===== src/rtl/memory_arbiter_pkg.sv =====
// Shared widths and encodings for the IF/LS memory-port arbiter.
// The round-robin pick lives here so the policy is stated exactly once.
package memory_arbiter_pkg;

  localparam int LEN_MEM_ADDR = 16;
  localparam int LEN_WORD     = 32;

  typedef enum logic [1:0] {
    ARB_IDLE  = 2'd0,
    ARB_ISSUE = 2'd1,
    ARB_WAIT  = 2'd2,
    ARB_DONE  = 2'd3
  } arb_state_e;

  typedef enum logic {
    OWN_IF = 1'b0,
    OWN_LS = 1'b1
  } owner_e;

  // Sole requester wins; on a tie the one not granted last wins.
  function automatic owner_e rr_pick(input logic if_req, input logic ls_req,
                                     input owner_e last);
    if (if_req && ls_req) return (last == OWN_IF) ? OWN_LS : OWN_IF;
    return ls_req ? OWN_LS : OWN_IF;
  endfunction

endpackage


===== src/rtl/memory_arbiter.sv =====
// Two-way round-robin arbiter sharing one memory port between instruction
// fetch (read-only) and load/store, one outstanding transaction at a time.
module memory_arbiter
  import memory_arbiter_pkg::*;
#(
  parameter logic INIT_PRIO = 1'b0
) (
  input  logic                    clk,
  input  logic                    rst,
  input  logic                    if_req,
  input  logic [LEN_MEM_ADDR-1:0] if_addr,
  output logic                    if_done,
  output logic [LEN_WORD-1:0]     if_rdata,
  input  logic                    ls_req,
  input  logic                    ls_we,
  input  logic [LEN_MEM_ADDR-1:0] ls_addr,
  input  logic [LEN_WORD-1:0]     ls_wdata,
  output logic                    ls_done,
  output logic [LEN_WORD-1:0]     ls_rdata,
  output logic                    mem_order,
  output logic                    mem_io,
  output logic [LEN_MEM_ADDR-1:0] mem_address,
  output logic [LEN_WORD-1:0]     mem_i_data,
  input  logic                    mem_accepted,
  input  logic                    mem_accessed,
  input  logic [LEN_WORD-1:0]     mem_o_data
);

  // "Last granted" starts as the other side so INIT_PRIO wins the first tie.
  localparam owner_e LAST_RESET = INIT_PRIO ? OWN_IF : OWN_LS;

  arb_state_e              state_q, state_d;
  owner_e                  owner_q, owner_d;
  owner_e                  last_q, last_d;
  logic                    io_q, io_d;
  logic [LEN_MEM_ADDR-1:0] addr_q, addr_d;
  logic [LEN_WORD-1:0]     wdata_q, wdata_d;
  logic                    order_q, order_d;
  logic                    if_done_q, if_done_d;
  logic                    ls_done_q, ls_done_d;
  logic [LEN_WORD-1:0]     if_rdata_q, if_rdata_d;
  logic [LEN_WORD-1:0]     ls_rdata_q, ls_rdata_d;
  logic                    finish;

  always_comb begin
    // NOTE: every signal gets a default before the case so no path leaves one
    // unassigned, which would otherwise infer a latch.
    state_d    = state_q;
    owner_d    = owner_q;
    last_d     = last_q;
    io_d       = io_q;
    addr_d     = addr_q;
    wdata_d    = wdata_q;
    order_d    = order_q;
    if_done_d  = 1'b0;
    ls_done_d  = 1'b0;
    if_rdata_d = if_rdata_q;
    ls_rdata_d = ls_rdata_q;
    finish     = 1'b0;

    unique case (state_q)
      ARB_IDLE: begin
        if (if_req || ls_req) begin
          owner_d = rr_pick(if_req, ls_req, last_q);
          last_d  = owner_d;
          order_d = 1'b1;
          state_d = ARB_ISSUE;
          if (owner_d == OWN_LS) begin
            io_d    = ls_we;
            addr_d  = ls_addr;
            wdata_d = ls_wdata;
          end else begin
            io_d    = 1'b0;
            addr_d  = if_addr;
            wdata_d = '0;
          end
        end
      end
      ARB_ISSUE: begin
        if (mem_accepted) begin
          order_d = 1'b0;
          finish  = mem_accessed;
          state_d = mem_accessed ? ARB_DONE : ARB_WAIT;
        end
      end
      ARB_WAIT: begin
        if (mem_accessed) begin
          finish  = 1'b1;
          state_d = ARB_DONE;
        end
      end
      ARB_DONE: state_d = ARB_IDLE;
      default:  state_d = ARB_IDLE;
    endcase

    // Done pulse and read data are registered so they appear in the DONE cycle.
    if (finish) begin
      if_done_d = (owner_q == OWN_IF);
      ls_done_d = (owner_q == OWN_LS);
      if (!io_q) begin
        if (owner_q == OWN_IF) if_rdata_d = mem_o_data;
        else                   ls_rdata_d = mem_o_data;
      end
    end
  end

  // NOTE: state registers use non-blocking assignments so every flop samples
  // the pre-edge values, independent of statement order.
  always_ff @(posedge clk) begin
    if (rst) begin
      state_q    <= ARB_IDLE;
      owner_q    <= OWN_IF;
      last_q     <= LAST_RESET;
      io_q       <= 1'b0;
      addr_q     <= '0;
      wdata_q    <= '0;
      order_q    <= 1'b0;
      if_done_q  <= 1'b0;
      ls_done_q  <= 1'b0;
      if_rdata_q <= '0;
      ls_rdata_q <= '0;
    end else begin
      state_q    <= state_d;
      owner_q    <= owner_d;
      last_q     <= last_d;
      io_q       <= io_d;
      addr_q     <= addr_d;
      wdata_q    <= wdata_d;
      order_q    <= order_d;
      if_done_q  <= if_done_d;
      ls_done_q  <= ls_done_d;
      if_rdata_q <= if_rdata_d;
      ls_rdata_q <= ls_rdata_d;
    end
  end

  assign mem_order   = order_q;
  assign mem_io      = io_q;
  assign mem_address = addr_q;
  assign mem_i_data  = wdata_q;
  assign if_done     = if_done_q;
  assign ls_done     = ls_done_q;
  assign if_rdata    = if_rdata_q;
  assign ls_rdata    = ls_rdata_q;

endmodule


===== config.mk =====
export PLATFORM = ihp-sg13g2
export DESIGN_NAME = memory_arbiter
export DESIGN_NICKNAME = d
export VERILOG_FILES = /design/src/rtl/memory_arbiter_pkg.sv /design/src/rtl/memory_arbiter.sv
export SDC_FILE = /design/constraint.sdc
export NUM_CORES = 1
export LEC_CHECK = 0
export BUFFER_PORTS_ARGS = -buffer_cell sg13g2_buf_4
export CORE_ASPECT_RATIO = 1.75
export CORE_UTILIZATION = 50
export CTS_CLUSTER_DIAMETER = 40
export DETAILED_ROUTE_END_ITERATION = 16
export GPL_TIMING_DRIVEN = 0
export HOLD_SLACK_MARGIN = 0.05
export PLACE_DENSITY = 0.8
export SLEW_MARGIN = 20
export SYNTH_ARGS = -nofsm -noshare
export SYNTH_HDL_FRONTEND = slang
export SYNTH_SLANG_ARGS = --single-unit

===== constraint.sdc =====
create_clock -name clk -period 1.75 [get_ports clk]
set_input_delay 0.4375 -clock clk [delete_from_list [all_inputs] [get_ports clk]]
set_output_delay 0.4375 -clock clk [all_outputs]
set_load 0.02 [all_outputs]

Word level (Yosys, flattened, before mapping)
Cells that the tools add are included.

storage, ports and cells
  register bits after elaboration = 120
  bits of input ports = 103
  output and inout bits = 116
  word-level logic and storage cells = 53

operators by class
  equal/unequal tests = 6
  bitwise logic cells = 3
  reductions and logical operators = 10
  muxes and demuxes = 23

operators with widths
  cell                  number
  $mux W32              1
  $mux W16              1
  $mux W1               15
  $reduce_and A3 Y1     4
  $pmux W2 S4           1
  $mux W2               3
  $ne A2 B2 Y1 const B  3
  $eq A2 B2 Y1 const B  2
  $pmux W1 S2           2
  $not A1 Y1            3
  $eq A2 B1 Y1 const B  1
  $logic_not A2 Y1      1
  $reduce_and A2 Y1     1
  $reduce_bool A2 Y1    1
  $reduce_or A2 Y1      1
  $logic_and A1 B1 Y1   1
  $logic_or A1 B1 Y1    1

Logic depth before layout (Yosys ltp)
Gate-level depths: netlist of the first run.

  depth after elaboration = 8
  depth in mapped cells = 7
  gate-level depth less buffers = 4

Worst setup path before layout of the first run
No wires, ideal clock.

  kind = input to register
  from = input mem_accepted
  to = register if_rdata_q[10], in the netlist if_rdata[10]
  required time = 1.628 ns
  setup slack = 0.333 ns
  path buffers = 1
  arrival time = 1.295 ns
  setup time = 0.122 ns
  cell stages on the path = 5
  cells stage by stage = nand3b_1 -> and2_1 -> nor4_2 -> buf_8 -> mux2_1

between the ends
  longest elaborated chain between the ends = 3

RTL lines
  element                      line                   source
  start, declared              memory_arbiter.sv:24   input logic mem_accepted,
  $mux W1                      memory_arbiter.sv:80   if (mem_accepted) begin
  $pmux W1 S2                  memory_arbiter.sv:61   unique case (state_q)
  $reduce_and A3 Y1 (no line)  --
  end signal, assigned         memory_arbiter.sv:132  if_rdata_q <= if_rdata_d;
  end, declared                memory_arbiter.sv:41   logic [LEN_WORD-1:0] if_rdata_q, if_rdata_d;

No other way between the ends.
A chain may end at the register's enable or synchronous reset.

Worst setup path in the final report of the first run
  from = register state_q[1]
  to = register if_rdata_q[24], in the netlist if_rdata[24]

between the ends
  longest elaborated chain between the ends = 3
  elaborated cells on any way between the ends = 4
  those cells by class = eq/ne (2); mux (1); reduce/logical (1)

RTL lines
  element                                              line                   source
  start, declared                                      memory_arbiter.sv:32   arb_state_e state_q, state_d;
  start signal, assigned                               memory_arbiter.sv:123  state_q <= state_d;
  $eq A2 B2 Y1 / $eq A2 B1 Y1 (equally long branches)  memory_arbiter.sv:61
  $pmux W1 S2 (*)                                      memory_arbiter.sv:61
  $reduce_and A3 Y1 (no line) (*)                      --

Mark *: on every way between the ends. The rest lies on a longest branch, timed or not.

==> results.cfg, run 1 <==
[outcome]
status = complete, but fails checks
violations = fanout limit

[global_route]
antenna_found_initial = 0
grt_max_degree = 17
track_usage_pct = 12.1
gr-total-overflow = 0
grt_pass1_vias = 5362
grt_first_pass_wirelength_um = 40700

[power]
p_int_uw = 6970
irDropWorstVdd_uv = 6300
p_seq_share_pct = 46.6
p_sw_share_pct = 17.5
power_density_mw_per_mm2 = 545
pwr-share-clk_pct = 44.7
p_switching_uw = 1480
combPwrFrac_pct = 8.7
p_leak_uw = 0.368

[cells_and_area]
nFillCells = 699
layout_common_cells = buf_4 (216), dfrbpq_1 (120), tiehi (120), buf_1 (77), nand2_1 (69)
area_growth_pct = 60.3
final_common_cell = buf_4
multiInputGateArea_sq_mm = 0.00342
nNetsFinal = 1044
regArea_sq_mm = 0.00588
diodes = 0
layout-drive-gt1-share_pct = 28.7

[floorplan]
die-area_sq_mm = 0.0307
die_w_um = 140
rows = 48
taps = 0
io_pins = 219
coreArea_sq_mm = 0.0190
die_h_um = 219
initial_core_util_pct = 51.0

[timing]
finClkSkew_ns = 0.00911
fmax_mhz = 617
hold_viol_final = 0
whs_ns = 0.251
setup_slack_ns = 0.129
fanout_violations = 1
finalCritPeriodShare_pct = 92.6
min_period_ns = 1.62
slew_headroom_pct = 83.5
worst_pin_slew_ns = 0.415
drv_slew = 0
setup_viol = 0
rsz0062_at_grt = false

[logic_synthesis]
syn_inst = 515
netlist_area_sq_mm = 0.00968
synth.top_cells.by_area = dfrbpq_1 (61%), a21oi_1 (6.4%), nor2b_1 (6.1%)
synth-seq-cells = 120
ys_types = 21
ys_warn_count = 1
syn_avg_cell_area_sq_um = 18.8
synth_top_cell_area_share_pct = 60.7
ys_seq_area_share_pct = 60.7
synth_top_area_cell = dfrbpq_1

[clock_tree]
cts_resized = 0
cts_sinks = 120
cts_hold_buf = 0
post-cts-setup-buffers = 0
clk_latency_ns = 0.36
cts_buffer_depth = 3
cts_buffers = 49
clk_pin_slew_ns = 0.02
clock_tree.htree_level_count = 5
cts_tree = built
cts_root_buf = buf_8

[routing]
drc = 0
dr.pass1.iters = 4
num_vias = 5109
wl_per_cell_um = 28.1
postRouteAntennaNets = 0
via_per_inst = 5.39
drt_wl_total_um = 26700
drt_iter0_drc = 255

[place]
port_buffers = 216
place_congestion = 0.595
place_ws_ns = -0.162
hpwl_um = 21100

[worst_setup_path]
path_buf_inv = 2
required_ns = 1.99
cp_num_cells = 6
reg2reg_depth = 6
slowest_delay_ns = 0.34
crit_family = simple AND/OR/NAND/NOR gates
critPathMaxFanout = 8
cp-end-kind = flop
crit_arrival_ns = 1.86
crit_chain = nand3b_1 -> and2_1 -> nor4_2 -> buf_8 -> buf_1 -> mux2_1
slowest_stage = nor4_2
cp-start-kind = flop
path_class = reg2reg

[min_path]
hold-path-cell-count = 3
hold_path.class = in2reg

[flow_run]
drv_cap = 0
-- cell families (layout without fill, tap and decap cells) --
group / after synthesis / in the layout / synth area share, %
mux: 32 / 32 / 6.00
buf+inv: 45 / 358 / 3.90
other cells: 1 / 120 / 0.0750
simple gates: 197 / 197 / 17.4
compound gates: 120 / 120 / 11.9
flops: 120 / 120 / 60.7
-- layer usage --
metal | wire [um] | up-vias | track usage [%]
Metal1 | - | 2605 | -
Metal3 | 11000 | 177 | 17.1
Metal4 | 1490 | 3 | 0.898
Metal5 | 37 | - | 0
Metal2 | 14200 | 2324 | 32.2
-- worst register-to-register path: stages (launching register included) --
cell	delay, ns
dfrbpq_1	0.20
nand3b_1	0.19
and2_1	0.14
nor4_2	0.34
buf_8	0.18
buf_1	0.23
mux2_1	0.22
-- area by class of cell --
class / count / area share, %
clock inverter: 8 / 0.281
multi-input combinational: 349 / 22.0
clock buffer: 49 / 9.69
buffer: 43 / 2.36
timing repair buffer: 256 / 22.1
sequential: 120 / 37.9
inverter: 2 / 0.0701
tie: 120 / 5.61
-- power groups by stage --
| stage | clock, uW | sequential [uW] | combinational [uW] |
|---|---|---|---|
| detailed placement | 0 | 3960 | 722 |
| global placement | 0 | 3960 | 676 |
| global route | 3940 | 3940 | 795 |
| finish | 3780 | 3940 | 736 |
| floorplan | 0 | 4010 | 277 |
| CTS | 3800 | 3940 | 732 |
-- per-stage QoR --
step                      power, uW  util, %  setup TNS (ns)  cell area [sq um]  instances
after floorplan                4290        -               0              10500        634
final                          8450     81.7               0              15500        947
after detailed placement       4680     73.6           -4.88              14000        890
after CTS                      8470     81.7               0              15500        947
after global routing           8680     81.7               0              15500        947
after global placement         4630     72.1               0              13700        850
-- state kept, by name (all words and copies together), names as in the netlist --
register / count
if_done: 1
if_rdata: 32
last_q: 1
ls_done: 1
ls_rdata: 32
mem_address: 16
mem_i_data: 32
mem_io: 1
mem_order: 1
owner_q: 1
state_q: 2
-- cell usage after synthesis --
cell type / count
dfrbpq_1: 120
nand2_1: 69
a21oi_1: 68
nor2b_1: 65
buf_1: 37
nor2_1: 37
a22oi_1: 33
mux2_1: 32
and3_1: 18
o21ai_1: 17
buf_2: 3
buf_8: 3
nand2b_1: 3
inv_1: 2
nand3b_1: 2
a21o_1: 1
a221oi_1: 1
and2_1: 1
nor4_1: 1
nor4_2: 1
tiehi: 1
-- path summary, 6_finish.rpt --
| path | from | endpoint | slack [ns] |
|---|---|---|---|
| max reg2reg | state_q[1]$_SDFFE_PP0P_ | if_rdata[24]$_SDFFE_PP0P_ | 0.13 |
| max | state_q[1]$_SDFFE_PP0P_ | if_rdata[24]$_SDFFE_PP0P_ | 0.13 |
| min reg2reg | mem_order$_SDFFE_PP0P_ | mem_order$_SDFFE_PP0P_ | 0.30 |
| min | mem_o_data[12] | ls_rdata[12]$_SDFFE_PP0P_ | 0.25 |
(Power assumes the default switching activity.)
==> inputs of run 2 (changes only) <==
CELL_PAD_IN_SITES_DETAIL_PLACEMENT = 1   (was unset)
CELL_PAD_IN_SITES_GLOBAL_PLACEMENT = 1   (was unset)
CORE_MARGIN = 20   (was unset)
CORE_UTILIZATION = 39   (was 50)
PLACE_DENSITY = 0.79   (was 0.8)
==> results.cfg, run 2 (synthesis results as in run 1) <==
[clock_tree]
clk_pin_slew_ns = 0.02
cts_buffers = 49
cts_sinks = 120
cts_hold_buf = 0
cts_buffer_depth = 3
clock_tree.htree_level_count = 5
cts_tree = built
cts_root_buf = buf_8
clk_latency_ns = 0.37

[timing]
fanout_violations = 1
min_period_ns = 1.58
hold_viol_final = 0
whs_ns = 0.251
setup_slack_ns = 0.168
slew_headroom_pct = 88.4
finalCritPeriodShare_pct = 90.4
finClkSkew_ns = 0.00541
worst_pin_slew_ns = 0.291
fmax_mhz = 632
drv_slew = 0
setup_viol = 0
rsz0062_at_grt = false

[place]
place_congestion = 0.625
hpwl_um = 23800
port_buffers = 216
place_ws_ns = -0.262

[floorplan]
die_w_um = 159
taps = 0
initial_core_util_pct = 40.0
rows = 54
io_pins = 219
die_h_um = 248
coreArea_sq_mm = 0.0242
die-area_sq_mm = 0.0395

[worst_setup_path]
path_class = in2reg
required_ns = 1.99
critPathMaxFanout = 8
crit_arrival_ns = 1.82
cp-start-kind = input pin
r2r_start = state_q[1]$_SDFFE_PP0P_
cp-end-kind = flop
startpoint = rst

[routing]
wl_metal3_um = 12800
via_per_inst = 5.20
wl_metal4_um = 389
postRouteAntennaNets = 0
wl_per_cell_um = 30.5
drt_wl_total_um = 29000
drc = 0
drt-metal2-wl_um = 15800
drt_iter0_drc = 189
dr.pass1.iters = 4
num_vias = 4938

[global_route]
antenna_found_initial = 0
grt_max_degree = 17
grt_first_pass_wirelength_um = 43600
gr-total-overflow = 0
grt_pass1_vias = 5514
track_usage_pct = 10.1

[cells_and_area]
nNetsFinal = 1047
final_common_cell = buf_4
layout-drive-gt1-share_pct = 28.7
area_growth_pct = 60.7
nFillCells = 1533
multiInputGateArea_sq_mm = 0.00342
regArea_sq_mm = 0.00588
diodes = 0
layout_common_cells = buf_4 (216), dfrbpq_1 (120), tiehi (120), buf_1 (79), nand2_1 (69)

[min_path]
hold_path.class = in2reg
hp-start = mem_o_data[5]

[power]
p_leak_uw = 0.576
irDropWorstVdd_uv = 6370
power_density_mw_per_mm2 = 545

[outcome]
status = complete, but fails checks
violations = fanout limit

[flow_run]
drv_cap = 0
[run 2: cell types whose count changed in the layout (fill, tap and decap cells not counted), sizes merged]
cell | previous run | this run
buf | 348 | 351
[run 2: report_power, final]
group	switching (uW)	total (uW)	internal (uW)
clock network	1080	3800	2720
logic	378	751	373
registers	50.8	3930	3880
[run 2: cell type report]
cell class / instances / share of cell area, %
timing repair buffer: 259 / 22.3
clock inverter: 8 / 0.280
tie: 120 / 5.60
clock buffer: 49 / 9.67
sequential: 120 / 37.8
inverter: 2 / 0.0700
buffer: 43 / 2.36
multi-input combinational: 349 / 22.0
[run 2: timing repair]
| action | 4_1_cts | 5_1_grt |
|---|---|---|
| endpoints found under the hold margin | 0 | 0 |
| endpoints found under the setup margin | 0 | 24 |
| gates resized for setup | 0 | 0 |
| setup buffers | 0 | 3 |
[run 2: final timing paths]
check,end,slack [ns],depth (start not counted)
max reg2reg,if_rdata[23]$_SDFFE_PP0P_,0.24,7
min,ls_rdata[5]$_SDFFE_PP0P_,0.25,3
max,mem_i_data[2]$_SDFFE_PP0P_,0.17,8
min reg2reg,ls_rdata[2]$_SDFFE_PP0P_,0.30,2
[run 2: layer usage]
layer	vias up	part of all wire (%)	GRT usage [%]
Metal1	2602	-	-
Metal5	-	0	0
Metal4	0	1.3	0
Metal3	69	44	15.7
Metal2	2267	55	26.0
[run 2: through the flow]
step | setup TNS, ns | cells | power, uW | util [%] | cell area (sq um)
floorplan | 0 | 634 | 4290 | - | 10500
global placement | 0 | 850 | 4640 | 56.5 | 13700
detailed placement | -7.98 | 890 | 4700 | 57.7 | 14000
CTS | 0 | 947 | 8520 | 64.1 | 15500
global route | 0 | 950 | 8740 | 64.3 | 15600
finish | 0 | 950 | 8480 | 64.3 | 15600
[run 2: worst max-delay path, stage by stage]
cell and delay, ns:
buf_1 0.17, buf_1 0.15, buf_1 0.19, buf_1 0.16
buf_1 0.21, buf_1 0.18, buf_1 0.23, nor2_1 0.09
==> inputs of run 3 (changes only) <==
ABC_AREA = 1   (was unset)
==> results.cfg, run 3 <==
[power]
power_density_mw_per_mm2 = 582
p_leak_uw = 0.643
irDropWorstVdd_uv = 10500

[timing]
min_period_ns = 1.49
whs_ns = 0.246
fin_setup_tns_ns = 0
slew_headroom_pct = 91.8
fmax_mhz = 672
setup_viol = 0
fanout_violations = 1
rsz0062_at_grt = false
finClkSkew_ns = 0.00489
hold_viol_final = 0
drv_slew = 0
finalCritPeriodShare_pct = 85.0
worst_pin_slew_ns = 0.205
setup_slack_ns = 0.263

[routing]
drc = 0
postRouteAntennaNets = 0
dr.pass1.iters = 4
via_per_inst = 5.32
num_vias = 5771
drt_iter0_drc = 282
wl_per_cell_um = 28.5
drt_wl_total_um = 30900

[floorplan]
die_h_um = 256
rows = 56
die_w_um = 164
die-area_sq_mm = 0.0419
coreArea_sq_mm = 0.0261
io_pins = 219
taps = 0
initial_core_util_pct = 39.9

[worst_setup_path]
cp-end-kind = flop
cp-start-kind = flop
reg2reg_depth = 11
cp-endpoint = ls_rdata[19]$_SDFFE_PP0P_
startpoint = state_q[0]$_SDFFE_PP0P_
path_class = reg2reg
r2r_start = state_q[0]$_SDFFE_PP0P_
r2r_end = ls_rdata[19]$_SDFFE_PP0P_
required_ns = 2.00
critPathMaxFanout = 8
crit_arrival_ns = 1.74
r2r_slack_ns = 0.26

[flow_run]
drv_cap = 0

[logic_synthesis]
ys_warn_count = 1
synth-seq-cells = 120
synth_ff_type = dfrbpq_1
synth_top_area_cell = dfrbpq_1
ys_types = 21
syn_inst = 638
netlist_area_sq_mm = 0.0104
synth_top_cell_area_share_pct = 56.4
ys_seq_area_share_pct = 56.4
synth.top_cells.by_area = dfrbpq_1 (56%), nand4_1 (6.7%), nand2_1 (6.2%)
syn_avg_cell_area_sq_um = 16.3
synthMostInstantiatedCell = dfrbpq_1
synth_common_cells = dfrbpq_1 (120), nand2_1 (89), nand2b_1 (65)

[clock_tree]
cts_root_buf = buf_8
cts_buffer_depth = 3
post-cts-setup-buffers = 0
cts_resized = 0
cts_hold_buf = 0
clk_pin_slew_ns = 0.02
cts_tree = built
clk_latency_ns = 0.37
clock_tree.htree_level_count = 5
cts_buffers = 49
cts_sinks = 120

[cells_and_area]
nNetsFinal = 1181
diodes = 0
layout-drive-gt1-share_pct = 26.9
final_common_cell = buf_4
finalNonFillerCells = 1084
nFillCells = 1692
area_growth_pct = 57.1
layout_common_cells = buf_4 (226), dfrbpq_1 (120), tiehi (120), nand2_1 (89), buf_1 (86)

[place]
hpwl_um = 25700
placed_cells = 1027
place_congestion = 0.632
place_ws_ns = -0.0121
port_buffers = 217

[min_path]
hold_path.class = in2reg
hold-path-cell-count = 3

[global_route]
track_usage_pct = 10.1
antenna_found_initial = 0
grt_pass1_vias = 6207
grt_max_degree = 17
grt_first_pass_wirelength_um = 46800
gr-total-overflow = 0

[outcome]
violations = fanout limit
status = complete, but fails checks
[run 3: area by class of cell]
cell class / instances / area, sq um / share of cell area, %
buffer: 57 / 564 / 3.45
inverter: 41 / 225 / 1.37
tie: 120 / 871 / 5.32
multi-input combinational: 419 / 3740 / 22.9
sequential: 120 / 5880 / 35.9
clock inverter: 8 / 43.5 / 0.266
clock buffer: 49 / 1500 / 9.19
timing repair buffer: 270 / 3530 / 21.6
[run 3: power breakdown]
part | internal, uW | switching [uW]
combinational | 734 | 788
clock | 2720 | 1080
sequential | 4090 | 110
[run 3: logic make-up (layout without fill, tap and decap cells)]
| kind of cell | after synthesis | in the layout | synth area share [%] |
|---|---|---|---|
| other | 1 | 120 | 0.0697 |
| flip-flops | 120 | 120 | 56.4 |
| XOR/XNOR | 1 | 1 | 0.139 |
| AND/OR/NAND/NOR | 331 | 331 | 27.7 |
| AO/OA/AOI/OAI | 87 | 87 | 8.14 |
| buffers and inverters | 98 | 425 | 7.58 |
[run 3: worst min path at each step]
stage,startpoint,end,slack (ns)
final,ls_addr[8],mem_address[8]$_SDFFE_PP0P_,0.25
after global routing,ls_addr[11],mem_address[11]$_SDFFE_PP0P_,0.22
after CTS,ls_addr[8],mem_address[8]$_SDFFE_PP0P_,0.23
after detailed placement,mem_i_data[5]$_SDFFE_PP0P_,mem_i_data[5]$_SDFFE_PP0P_,0.32
after global placement,mem_order$_SDFFE_PP0P_,mem_order$_SDFFE_PP0P_,0.30
after floorplan,last_q$_SDFFE_PP1P_,last_q$_SDFFE_PP1P_,0.31
[run 3: worst max-delay path, cell delays in order, from the launching register on]
cell and delay [ns]:
dfrbpq_1 0.16, buf_4 0.08, nand2_1 0.06, nand2_1 0.07, nor2_2 0.12, buf_8 0.10, buf_1 0.17, buf_2 0.14
buf_1 0.17, nand4_1 0.19, nand2_1 0.07, nor2b_1 0.04
[run 3: metal layers]
| metal | wire length, um | up-vias | global-route usage (%) | part of all wire, % |
|---|---|---|---|---|
| Metal5 | 0 | - | 0 | 0 |
| Metal2 | 16800 | 2667 | 26.4 | 54 |
| Metal1 | - | 2981 | - | - |
| Metal3 | 13400 | 123 | 15.2 | 43 |
| Metal4 | 700 | 0 | 0.193 | 2.3 |
[run 3: metrics by stage]
stage                     util [%]  power, uW  instance area, sq um
after floorplan                  -       5000                 11300
after global placement        55.3       5620                 14400
after detailed placement      56.7       5750                 14800
after CTS                     62.7       9560                 16400
after global routing          62.7       9860                 16400
final                         62.7       9520                 16400
